$ cat src/rtl/add_arbiter_if.sv
// Request/response bundle for the shared adder: requester side is master, arbiter is slave.
interface add_arbiter_if #(
    parameter int unsigned NREQ = 4,
    parameter int unsigned W    = 31
);
    localparam int unsigned IDW = (NREQ > 1) ? $clog2(NREQ) : 1;

    logic [NREQ-1:0]   req;
    logic [NREQ*W-1:0] req_a;
    logic [NREQ*W-1:0] req_b;
    logic [NREQ-1:0]   gnt;
    logic              rsp_valid;
    logic [IDW-1:0]    rsp_id;
    logic [W:0]        rsp_sum;
    logic              rsp_ready;
    logic              busy;

    modport master (
        output req, req_a, req_b, rsp_ready,
        input  gnt, rsp_valid, rsp_id, rsp_sum, busy
    );

    modport slave (
        input  req, req_a, req_b, rsp_ready,
        output gnt, rsp_valid, rsp_id, rsp_sum, busy
    );
endinterface

$ cat src/rtl/add_arbiter.sv
// Shared two-stage signed adder with an NREQ-way arbiter in front of it.
// Round-robin by default; define ADD_ARB_FIXED_PRIO_EN for fixed priority
// (lowest index wins, no rotating pointer).
module add_arbiter #(
    parameter int unsigned NREQ = 4,
    parameter int unsigned W    = 31
) (
    input  logic         clk,
    input  logic         rst,
    add_arbiter_if.slave bus
);
    localparam int unsigned IDW = (NREQ > 1) ? $clog2(NREQ) : 1;

    logic            stall_c;
    logic            fire_c;
    logic [NREQ-1:0] gnt_c;
    logic [IDW-1:0]  gnt_id_c;
    logic [IDW-1:0]  scan_idx_c;

    logic            s1_valid_q, s1_valid_d;
    logic [W-1:0]    s1_a_q, s1_a_d;
    logic [W-1:0]    s1_b_q, s1_b_d;
    logic [IDW-1:0]  s1_id_q, s1_id_d;
    logic            rsp_valid_q, rsp_valid_d;
    logic [W:0]      rsp_sum_q, rsp_sum_d;
    logic [IDW-1:0]  rsp_id_q, rsp_id_d;
    logic            busy_q, busy_d;
`ifndef ADD_ARB_FIXED_PRIO_EN
    logic [IDW-1:0]  ptr_q, ptr_d;
`endif

    // Whole pipeline freezes while a result waits for the consumer.
    assign stall_c = rsp_valid_q & ~bus.rsp_ready;

    // Arbiter: first requester found scanning upward (from ptr, with wrap).
    always_comb begin
        gnt_c      = '0;
        gnt_id_c   = '0;
        fire_c     = 1'b0;
        scan_idx_c = '0;
        if (!rst && !stall_c) begin
            for (int unsigned k = 0; k < NREQ; k++) begin
`ifdef ADD_ARB_FIXED_PRIO_EN
                scan_idx_c = IDW'(k);
`else
                scan_idx_c = ptr_q + IDW'(k);
`endif
                if (!fire_c && bus.req[scan_idx_c]) begin
                    fire_c            = 1'b1;
                    gnt_id_c          = scan_idx_c;
                    gnt_c[scan_idx_c] = 1'b1;
                end
            end
        end
    end

    // Next state for both stages and the pointer; everything holds on stall.
    always_comb begin
        s1_valid_d  = s1_valid_q;
        s1_a_d      = s1_a_q;
        s1_b_d      = s1_b_q;
        s1_id_d     = s1_id_q;
        rsp_valid_d = rsp_valid_q;
        rsp_sum_d   = rsp_sum_q;
        rsp_id_d    = rsp_id_q;
`ifndef ADD_ARB_FIXED_PRIO_EN
        ptr_d       = ptr_q;
`endif
        if (!stall_c) begin
            s1_valid_d = fire_c;
            for (int unsigned i = 0; i < NREQ; i++) begin
                if (gnt_c[i]) begin
                    s1_a_d = bus.req_a[i*W +: W];
                    s1_b_d = bus.req_b[i*W +: W];
                end
            end
            if (fire_c) begin
                s1_id_d = gnt_id_c;
`ifndef ADD_ARB_FIXED_PRIO_EN
                ptr_d   = gnt_id_c + IDW'(1);
`endif
            end
            rsp_valid_d = s1_valid_q;
            if (s1_valid_q) begin
                rsp_sum_d = {s1_a_q[W-1], s1_a_q} + {s1_b_q[W-1], s1_b_q};
                rsp_id_d  = s1_id_q;
            end
        end
        busy_d = s1_valid_d | rsp_valid_d;
    end

    // State registers with synchronous reset.
    always_ff @(posedge clk) begin
        if (rst) begin
            s1_valid_q  <= 1'b0;
            s1_a_q      <= '0;
            s1_b_q      <= '0;
            s1_id_q     <= '0;
            rsp_valid_q <= 1'b0;
            rsp_sum_q   <= '0;
            rsp_id_q    <= '0;
            busy_q      <= 1'b0;
`ifndef ADD_ARB_FIXED_PRIO_EN
            ptr_q       <= '0;
`endif
        end else begin
            s1_valid_q  <= s1_valid_d;
            s1_a_q      <= s1_a_d;
            s1_b_q      <= s1_b_d;
            s1_id_q     <= s1_id_d;
            rsp_valid_q <= rsp_valid_d;
            rsp_sum_q   <= rsp_sum_d;
            rsp_id_q    <= rsp_id_d;
            busy_q      <= busy_d;
`ifndef ADD_ARB_FIXED_PRIO_EN
            ptr_q       <= ptr_d;
`endif
        end
    end

    assign bus.gnt       = gnt_c;
    assign bus.rsp_valid = rsp_valid_q;
    assign bus.rsp_sum   = rsp_sum_q;
    assign bus.rsp_id    = rsp_id_q;
    assign bus.busy      = busy_q;

endmodule
$ cat src/flat_wrapper.sv
// flat-port wrapper written by rule: the top's interface ports become plain ports
module add_arbiter_flat 
#(
    parameter int unsigned NREQ = 4,
    parameter int unsigned W    = 31
)
  (clk, rst, bus_req, bus_req_a, bus_req_b, bus_rsp_ready, bus_gnt, bus_rsp_valid, bus_rsp_id, bus_rsp_sum, bus_busy);
  add_arbiter_if #(.NREQ(NREQ), .W(W)) bus_i ();
  input  logic clk;
  input  logic rst;
  input wire logic [$bits(bus_i.req)-1:0] bus_req;
  input wire logic [$bits(bus_i.req_a)-1:0] bus_req_a;
  input wire logic [$bits(bus_i.req_b)-1:0] bus_req_b;
  input wire logic [$bits(bus_i.rsp_ready)-1:0] bus_rsp_ready;
  output wire logic [$bits(bus_i.gnt)-1:0] bus_gnt;
  output wire logic [$bits(bus_i.rsp_valid)-1:0] bus_rsp_valid;
  output wire logic [$bits(bus_i.rsp_id)-1:0] bus_rsp_id;
  output wire logic [$bits(bus_i.rsp_sum)-1:0] bus_rsp_sum;
  output wire logic [$bits(bus_i.busy)-1:0] bus_busy;
  assign bus_i.req = bus_req;
  assign bus_i.req_a = bus_req_a;
  assign bus_i.req_b = bus_req_b;
  assign bus_i.rsp_ready = bus_rsp_ready;
  assign bus_gnt = bus_i.gnt;
  assign bus_rsp_valid = bus_i.rsp_valid;
  assign bus_rsp_id = bus_i.rsp_id;
  assign bus_rsp_sum = bus_i.rsp_sum;
  assign bus_busy = bus_i.busy;
  add_arbiter #(.NREQ(NREQ), .W(W)) u_core (.clk(clk), .rst(rst), .bus(bus_i));
endmodule
$ cat config.mk
export PLATFORM = asap7
export DESIGN_NAME = add_arbiter_flat
export DESIGN_NICKNAME = d
export VERILOG_FILES = /design/src/rtl/add_arbiter_if.sv /design/src/rtl/add_arbiter.sv /design/src/flat_wrapper.sv
export SDC_FILE = /design/constraint.sdc
export NUM_CORES = 1
export LEC_CHECK = 0
export BUFFER_PORTS_ARGS = -buffer_cell BUFx2_ASAP7_75t_R
export CAP_MARGIN = 5
export CORE_ASPECT_RATIO = 1.1
export CORE_MARGIN = 1
export CORE_UTILIZATION = 35
export CORNER = TC
export DETAILED_ROUTE_END_ITERATION = 7
export PLACE_DENSITY = 0.6
export SLEW_MARGIN = 20
export SYNTH_ARGS = -nofsm -noshare
export SYNTH_HDL_FRONTEND = slang
export SYNTH_SLANG_ARGS = --single-unit
$ cat constraint.sdc
# times in ps, capacitances in fF
create_clock -name clk -period 442 [get_ports clk]
set_input_delay 22.1 -clock clk [delete_from_list [all_inputs] [get_ports clk]]
set_output_delay 22.1 -clock clk [all_outputs]
set_load 5 [all_outputs]
After elaboration in Yosys (flattened, before gate mapping)
Index checks and enable logic that the tools add are counted.

word-level totals
  logic and storage cells = 93
  latch bits = 0
  memory bits (writable) = 0
  register bits = 103
  bits of input ports = 255
  bits in read-only memories = 0
  output and inout port bits = 40
  memories kept = 0

operators by class
  bitwise gates (word level) = 7
  shift operators = 0
  mux-type cells = 47
  equality and inequality tests = 0
  reduce and logical (&&, ||, !) cells = 17
  divide/modulo/power cells = 0
  multipliers = 0
  add/subtract/negate cells = 5
  magnitude comparators = 8

operator list
  cell                                                                    count
  31-bit two-way mux                                                      8
  31-bit by 31-bit adder with 32-bit output                               1
  4-bit two-way mux                                                       8
  1-bit two-way mux                                                       18
  2-bit by 3-bit < comparator with 1-bit output (second input constant)   4
  4-bit bitwise OR                                                        3
  2-bit two-way mux                                                       5
  1-bit binary-select mux with 2-bit select                               4
  1-bit demux with 2-bit select                                           4
  2-bit by 1-bit >= comparator with 1-bit output (second input constant)  4
  1-bit logical AND                                                       8
  2-bit AND reduction                                                     3
  1-bit logical NOT                                                       5
  2-bit by 1-bit adder with 2-bit output (second input constant)          2
  2-bit adder (second input constant)                                     2
  4-bit nonzero test                                                      1
  1-bit inverter                                                          2
  1-bit bitwise AND                                                       1
  1-bit bitwise OR                                                        1

Longest topological paths before layout
Gate-level depths: netlist (run 1).

  depth in word-level cells = 21
  gate-level depth with buffers = 12
  gate-level depth less buffers = 12

Worst setup path after synthesis (run 1)
No wires, ideal clock.

  kind = register -> register
  start = reg u_core.s1_b_q[0]
  end = reg u_core.rsp_sum_q[30] (netlist: u_core.bus.rsp_sum[30])
  cell stages (with the launch flop) = 13
  path slack = 20.7 ps
  library setup time = 20.2 ps
  data arrival time = 401.1 ps
  data required time = 421.8 ps
  clock period less this slack = 421.3 ps
  path buffers = 0
  path through = DFFHQNx1 NOR2x1 FAx1 MAJx2 MAJx2 OA211x2 OAI21x1 AO21x1 AO21x1 AO21x1 FAx1 NAND2x1 OA211x2

on the way
  cells in the longest elaborated chain, start to end = 1

ends and longest elaborated chain
  element                                    RTL line            source
  start: declaration                         add_arbiter.sv:22   logic [W-1:0] s1_b_q, s1_b_d;
  start signal: assignment                   add_arbiter.sv:97   s1_b_q <= '0;
  start signal: assignment                   add_arbiter.sv:109  s1_b_q <= s1_b_d;
  31-bit by 31-bit adder with 32-bit output  add_arbiter.sv:85   rsp_sum_d = {s1_a_q[W-1], s1_a_q} + {s1_b_q[W-1], s1_b_q};
  end signal: assignment                     add_arbiter.sv:112  rsp_sum_q <= rsp_sum_d;
  end: declaration                           add_arbiter.sv:25   logic [W:0] rsp_sum_q, rsp_sum_d;

Every way passes these cells.
A chain may end at the register's enable or synchronous reset.

Final worst setup path (run 1)
  start = reg u_core.s1_a_q[0]
  end = reg u_core.rsp_sum_q[30] (netlist: u_core.bus.rsp_sum[30])

on the way
  cells in the longest elaborated chain, start to end = 1

ends and longest elaborated chain
  element                                    RTL line            source
  start: declaration                         add_arbiter.sv:21   logic [W-1:0] s1_a_q, s1_a_d;
  start signal: assignment                   add_arbiter.sv:96   s1_a_q <= '0;
  start signal: assignment                   add_arbiter.sv:108  s1_a_q <= s1_a_d;
  31-bit by 31-bit adder with 32-bit output  add_arbiter.sv:85

Every way passes these cells.

==> results of run 1 <==
==> registers in the layout, indices dropped and copies added, names as in the netlist <==
| name | cells |
|---|---|
| u_core.s1_id_q | 2 |
| u_core.bus.rsp_valid | 1 |
| u_core.s1_b_q | 31 |
| u_core.s1_a_q | 31 |
| u_core.bus.busy | 1 |
| u_core.ptr_q | 2 |
| u_core.bus.rsp_id | 2 |
| u_core.bus.rsp_sum | 32 |
| u_core.s1_valid_q | 1 |
==> final timing paths <==
check,start,to,slack (ps),depth (start not counted)
min,rst,u_core.ptr_q[0],7,3
max reg2reg,u_core.s1_a_q[0],u_core.bus.rsp_sum[30],17,12
min reg2reg,u_core.s1_id_q[0],u_core.s1_id_q[0],66,2
max,u_core.s1_a_q[0],u_core.bus.rsp_sum[30],17,12
==> repair_timing <==
item | in CTS | in global routing
resized for setup | 0 | 0
setup endpoints to repair | 0 | 1
hold buffers | 41 | 1
endpoints found under the hold margin | 41 | 1
setup buffers | 0 | 1
==> cell type report <==
class / instances / area (um2) / share of cell area [%]
multi-input combinational: 828 / 96.2 / 58.3
sequential: 103 / 30.0 / 18.2
timing repair buffer: 363 / 28.0 / 17.0
inverter: 108 / 4.74 / 2.87
tap: 152 / 4.43 / 2.69
clock buffer: 13 / 1.39 / 0.840
clock inverter: 2 / 0.175 / 0.106
==> stage by stage <==
stage / std cells / instance area, um2 / total power [W]
after CTS: 1566 / 164 / 0.00130
final: 1569 / 165 / 0.00130
after global routing: 1569 / 165 / 0.00135
after global placement: 1510 / 160 / 0.00115
after floorplan: 1128 / 138 / 0.00102
after detailed placement: 1510 / 160 / 0.00115
==> power groups by stage <==
stage	Sequential (W)	Clock [W]	Combinational (W)
floorplan	0.000403	0	0.000618
global placement	0.000417	0	0.000734
detailed placement	0.000417	0	0.000737
CTS	0.000406	0.000152	0.000745
global route	0.000409	0.000160	0.000777
finish	0.000405	0.000151	0.000745
==> worst reg2reg max path: stages (launching register included) <==
cell      delay, ps
DFFHQNx1         61
NOR2x1           20
FAx1             27
MAJx2            35
MAJx2            32
OA211x2          41
OAI21x1          24
AO21x1           27
AO21x1           22
AO21x1           24
FAx1             50
NAND2x1          20
OA211x2          30
==> cell usage after synthesis, drive strengths merged, types with 2 or more instances <==
master / number / area, um2
AND4: 6 / 0.612
INV: 108 / 4.74
NAND3: 2 / 0.321
NAND2: 58 / 5.07
OR3: 56 / 4.90
OR5: 2 / 0.233
AO21: 92 / 8.05
XOR2: 29 / 4.65
FA: 2 / 0.408
AOI211: 5 / 0.875
OAI21: 38 / 4.43
AO211: 3 / 0.700
MAJ: 23 / 3.02
DFFHQN: 103 / 30.0
AND3: 45 / 3.94
AO31: 23 / 5.37
AO22: 2 / 0.262
AO32: 5 / 0.583
OA211: 42 / 4.90
BUF: 89 / 6.66
NOR2: 9 / 0.846
AO221: 3 / 0.437
XNOR2: 24 / 3.88
OAI22: 3 / 0.437
OR4: 9 / 0.919
AOI22: 34 / 4.96
OA22: 7 / 1.02
OR2: 71 / 6.21
OA31: 48 / 10.5
AOI21: 9 / 1.05
AND2: 51 / 4.46
OA21: 125 / 12.8
==> cell families (layout without fill, tap and decap cells) <==
| kind of cell | count (synthesis) | after routing | synth area share [%] |
|---|---|---|---|
| AOI/OAI and AO/OA | 440 | 440 | 41.1 |
| xor gates and xnor gates | 53 | 53 | 6.20 |
| adders and majority gates | 25 | 25 | 2.49 |
| buffers and inverters | 197 | 486 | 8.29 |
| DFF | 103 | 103 | 21.8 |
| and+or+nand+nor | 310 | 310 | 20.1 |
==> metal layers <==
| layer | track usage (%) | vias to the layer above |
|---|---|---|
| M2 | 21.8 | 6158 |
| M6 | 0 | 0 |
| M1 | - | 4540 |
| M4 | 3.34 | 175 |
| M3 | 19.6 | 630 |
| M5 | 3.11 | 0 |
| M7 | 0 | - |
==> summary.txt, run 1 <==
Run status
  • Outcome: finished, final reports clean

Critical path
  • CP Buf/Inv Count: 0
  • Critical Path AT: 481 ps
  • Crit path launch type: register
  • Crit path cell chain: NOR2x1 > FAx1 > MAJx2 > MAJx2 > OA211x2 > OAI21x1 > AO21x1 > AO21x1 > AO21x1 > FAx1 > NAND2x1 > OA211x2
  • Slowest stage delay, CP: 61 ps
  • Worst path slowest cell: DFFHQNx1
  • CP top delay family: compound AO/OA/AOI/OAI gates
  • Worst-path fanout max: 4
  • Cell mode on critical path: AO21x1
  • CP Capture Type: register
  • CP Data Required Time: 498 ps
  • Critical path class: reg -> reg

Timing
  • Final Slew Violations: 0
  • Final WS setup: 16.7 ps
  • Clk_skew: 6.14 ps
  • Worst slew margin: 36.1%
  • # setup viols final: 0
  • Hold_ws: 6.93 ps
  • Final worst-path cycle share: 96.2%
  • Max frequency: 2350 MHz
  • Least-Margin Pin Slew: 205 ps
  • Hold Vio Cnt, Final: 0
  • Fin crit period: 425 ps
  • Post-route setup TNS: 0 ps
  • RSZ-0062 raised after global routing: no

Die
  • Initial Utilization: 35.6%
  • Die width: 20.9 um
  • Core area: 387 um2
  • Rows: 76
  • I/O pins: 295
  • Die span in y: 22.8 um
  • Die Area: 476 um2

Global route
  • Largest net degree at the start of global routing: 83
  • Congestion Overflow GR: 0
  • Global-route wire length before repair: 5.86 mm
  • Gr usage total: 9.81%
  • Vias in the first global route: 10800

Placement
  • Routability cong.: 0.584
  • Port Buffer Count: 294
  • Final HPWL DP: 3.21 mm
  • Pre-CTS WS: 14.5 ps

Final layout
  • Final design utilization: 42.7%
  • FILL cells: 2020
  • P&R area growth vs syn: 19.9%
  • Final net count: 1670
  • Most frequent cells in the layout: BUFx2 (338), OA21x2 (125), INVx1 (107)
  • Share of cells above drive strength 1: 58.2%
  • # diodes: 0
  • Most common cell after layout, fill and taps aside: BUFx2

Clock tree
  • CTS buffer count: 9
  • Sinks on Clock Net: 103
  • CTS tree: done
  • Clock transition at path regs: 32 ps
  • Worst-Skew Late Latency: 70 ps
  • H-tree Lvls: 3
  • CTS root buffer: BUFx4
  • Clk buf depth: 2

Pwr
  • Reg power frac: 31.1%
  • Switching Power: 0.000515 W
  • Peak supply drop: 0.00214 V
  • Logic pwr share: 57.3%
  • Clock Power Share: 11.6%
  • Pwr dens: 7880 mW/mm2
  • Switching share of power: 39.6%
  • Internal power: 0.000785 W
  • Pleak: 135 nW

Logic synthesis
  • Distinct cells, synth: 39
  • Syn Area/Cell: 0.122 um2
  • Sequential area share after synthesis: 21.8%
  • Flops & latches, synth: 103
  • Ys flop type: DFFHQNx1
  • Mapped Cells: 1128
  • Yosys warning count: 1
  • Synthesized net count: 1385
  • Asr flop ratio synth: 0%
  • Syn Std Cell Area: 138 um2

Job
  • Max-Cap Viols: 0

Route
  • Initial DRC count: 263
  • M3 WL: 1.87 mm
  • M4 WL: 347 um
  • Top sig layer: M5
  • DRT M2 WL: 1.54 mm
  • DRT antenna net count: 0
  • Routed vias/inst: 7.33
  • Vias: 11500
  • DRC Markers: 0
  • Routed WL: 3.95 mm
  • Drt first pass iters: 4
  • Avg WL per Cell: 2.52 um

Hold path
  • Worst hold-check path type: in -> reg
(Power assumes the default switching activity.)
==> inputs of run 2 (changes only) <==
==> constraint.sdc (replaced) <==
# times in ps, capacitances in fF
create_clock -name clk -period 442 [get_ports clk]
set_input_delay 22.1 -clock clk [delete_from_list [all_inputs] [get_ports clk]]
set_output_delay 22.1 -clock clk [all_outputs]
set_load 0.5 [all_outputs]
==> run 2 against run 1 <==
Via count fell by 0.98%. Register-to-register slack barely moved. Critical endpoint unchanged. Combinational power fell by 4.0%. Design area rose by 0.18%. Critical path type unchanged. Largest power group unchanged. Core utilization rose by 0.075 points. Highest routed layer unchanged. Global-route usage barely moved.
==> summary.txt, run 2 (synthesized netlist as in run 1, its figures left out) <==
Timing
  • # setup viols final: 0 (unchanged)
  • Hold Vio Cnt, Final: 0 (unchanged)
  • Fin crit period: 427 ps (+1.34 ps)
  • Post-route setup TNS: 0 ps (unchanged)
  • Least-Margin Pin Slew: 233 ps (+28.9 ps)
  • Worst slew margin: 27.0% (-9.0 points)
  • Final WS setup: 15.4 ps (-1.34 ps)
  • Max frequency: 2340 MHz (-0.31%)
  • Final worst-path cycle share: 96.5% (+0.30 points)
  • RSZ-0062 raised after global routing: no
  • Final Slew Violations: 0 (unchanged)
  • Clk_skew: 5.93 ps (-0.204 ps)

Final layout
  • # diodes: 0 (unchanged)
  • P&R area growth vs syn: 20.1%
  • FF+latch area: 30.0 um2 (unchanged)
  • Max reg flops: 32 (unchanged)
  • FILL cells: 2079 (+2.9%)
  • Multi-input logic area: 96.2 um2 (unchanged)
  • Final net count: 1672 (+0.12%)
  • Share of cells above drive strength 1: 58.2% (+0.088 points)
  • Most common cell after layout, fill and taps aside: BUFx2
  • Most frequent cells in the layout: BUFx2 (337), OA21x2 (125), INVx1 (107)

Critical path
  • Reg2reg path depth: 12 (unchanged)
  • CP Data Required Time: 498 ps (about the same)
  • Critical path class: reg -> reg
  • Critical Path AT: 482 ps (about the same)
  • Worst-path fanout max: 4 (unchanged)
  • CP Capture Type: register
  • Crit path launch type: register

Die
  • Die width: 20.9 um (unchanged)
  • Die Area: 476 um2 (unchanged)
  • Core area: 387 um2 (unchanged)
  • Initial Utilization: 35.6% (unchanged)
  • Rows: 76 (unchanged)
  • Die span in y: 22.8 um (unchanged)
  • I/O pins: 295 (unchanged)

Route
  • Vias: 11400 (-0.98%)
  • Initial DRC count: 238 (-9.5%)
  • DRC Markers: 0 (unchanged)
  • DRT antenna net count: 0 (unchanged)
  • Drt first pass iters: 4 (unchanged)
  • Avg WL per Cell: 2.51 um (-0.37%)
  • Routed WL: 3.95 mm (-0.18%)
  • Routed vias/inst: 7.25 (-1.2%)

Global route
  • Congestion Overflow GR: 0 (unchanged)
  • Vias in the first global route: 10900 (+1.3%)
  • Global-route wire length before repair: 5.84 mm (-0.36%)
  • Largest net degree at the start of global routing: 87 (+4.8%)
  • Gr usage total: 9.80% (-0.010 points)

Clock tree
  • Post_cts resized: 0 (unchanged)
  • CTS tree: done
  • Sinks on Clock Net: 103 (unchanged)
  • CTS root buffer: BUFx4
  • Clock transition at path regs: 34 ps (+2 ps)
  • Clk buf depth: 2 (unchanged)
  • CTS buffer count: 9 (unchanged)
  • Worst-Skew Late Latency: 70 ps (about the same)
  • H-tree Lvls: 3 (unchanged)

Pwr
  • Logic pwr share: 54.5% (-2.8 points)
  • Internal power: 0.000816 W (+3.9%)
  • Reg power frac: 30.8% (-0.3 points)
  • Clock Power Share: 14.6% (+3.0 points)
  • Overall power: 0.00131 W (+0.87%)
  • Pleak: 136 nW (+0.29%)
  • Peak supply drop: 0.00248 V (+16%)
  • Switching share of power: 37.8% (-1.8 points)
  • Pwr dens: 7940 mW/mm2 (+0.69%)
  • Switching Power: 0.000496 W (-3.8%)

Hold path
  • Min-Delay Path Depth: 4 (+1)
  • Worst hold-check path type: in -> reg

Job
  • Max-Cap Viols: 0 (unchanged)

Placement
  • Routability cong.: 0.584 (about the same)
  • Port Buffer Count: 294 (unchanged)
  • Final HPWL DP: 3.22 mm (about the same)
  • Pre-CTS WS: 17.5 ps (+2.91 ps)

Run status
  • Outcome: finished, final reports clean
## run 2: cell types whose count changed in the layout (fill, tap and decap cells not counted), sizes merged
cell / delta
INV: +2
BUF: +1
## run 2: power groups by stage
stage               logic [W]  clock network (W)  registers, W
detailed placement   0.000707                  0      0.000417
global placement     0.000705                  0      0.000416
CTS                  0.000715           0.000195      0.000405
finish               0.000715           0.000192      0.000405
floorplan            0.000591                  0      0.000403
global route         0.000747           0.000201      0.000409
## run 2: final cells by class
| cell class | count | area share [%] |
|---|---|---|
| Multi-Input combinational cell | 828 | 58.2 |
| Tap cell | 152 | 2.68 |
| Inverter | 108 | 2.87 |
| Timing Repair Buffer | 365 | 16.7 |
| Clock buffer | 12 | 1.16 |
| Sequential cell | 103 | 18.2 |
| Clock inverter | 4 | 0.221 |
## run 2: what timing repair did
action / 4_1_cts / 5_1_grt
hold buffers: 42 / 1
endpoints found under the hold margin: 42 / 1
setup buffers: 0 / 0
## run 2: worst paths after layout
path         slack [ps]               from                     end
max reg2reg          15   u_core.s1_b_q[1]  u_core.bus.rsp_sum[30]
max                  15   u_core.s1_b_q[1]  u_core.bus.rsp_sum[30]
min                   6      bus_req_a[96]        u_core.s1_a_q[3]
min reg2reg          64  u_core.s1_id_q[0]       u_core.s1_id_q[0]
## run 2: routing by layer
metal	global-route usage [%]	wire, um	vias to the layer above
M5	3.19	211	0
M1	-	-	4546
M6	0	0	0
M7	0	0	-
M2	21.4	1510	6034
M3	19.6	1850	625
M4	3.67	376	185
## run 2: critical path, stage by stage, from the launching register on
cell and delay (ps):
DFFHQNx1 62, INVx1 23, FAx1 28, MAJx2 35, MAJx2 32, OA211x2 41, OAI21x1 25, AO21x1 26
AO21x1 22, AO21x1 22, FAx1 46, NAND2x1 19, OA211x2 30
## run 2: per-stage QoR
step | hold slack [ps] | utilization [%] | area, um2 | instances
3_5_place_dp | 65.1 | 41.3 | 160 | 1513
5_1_grt | 1.67 | 42.7 | 165 | 1572
2_1_floorplan | 49.7 | - | 138 | 1128
3_3_place_gp | 65.5 | 41.3 | 160 | 1513
4_1_cts | 0.0754 | 42.7 | 165 | 1571
6_report | 5.93 | 42.7 | 165 | 1572
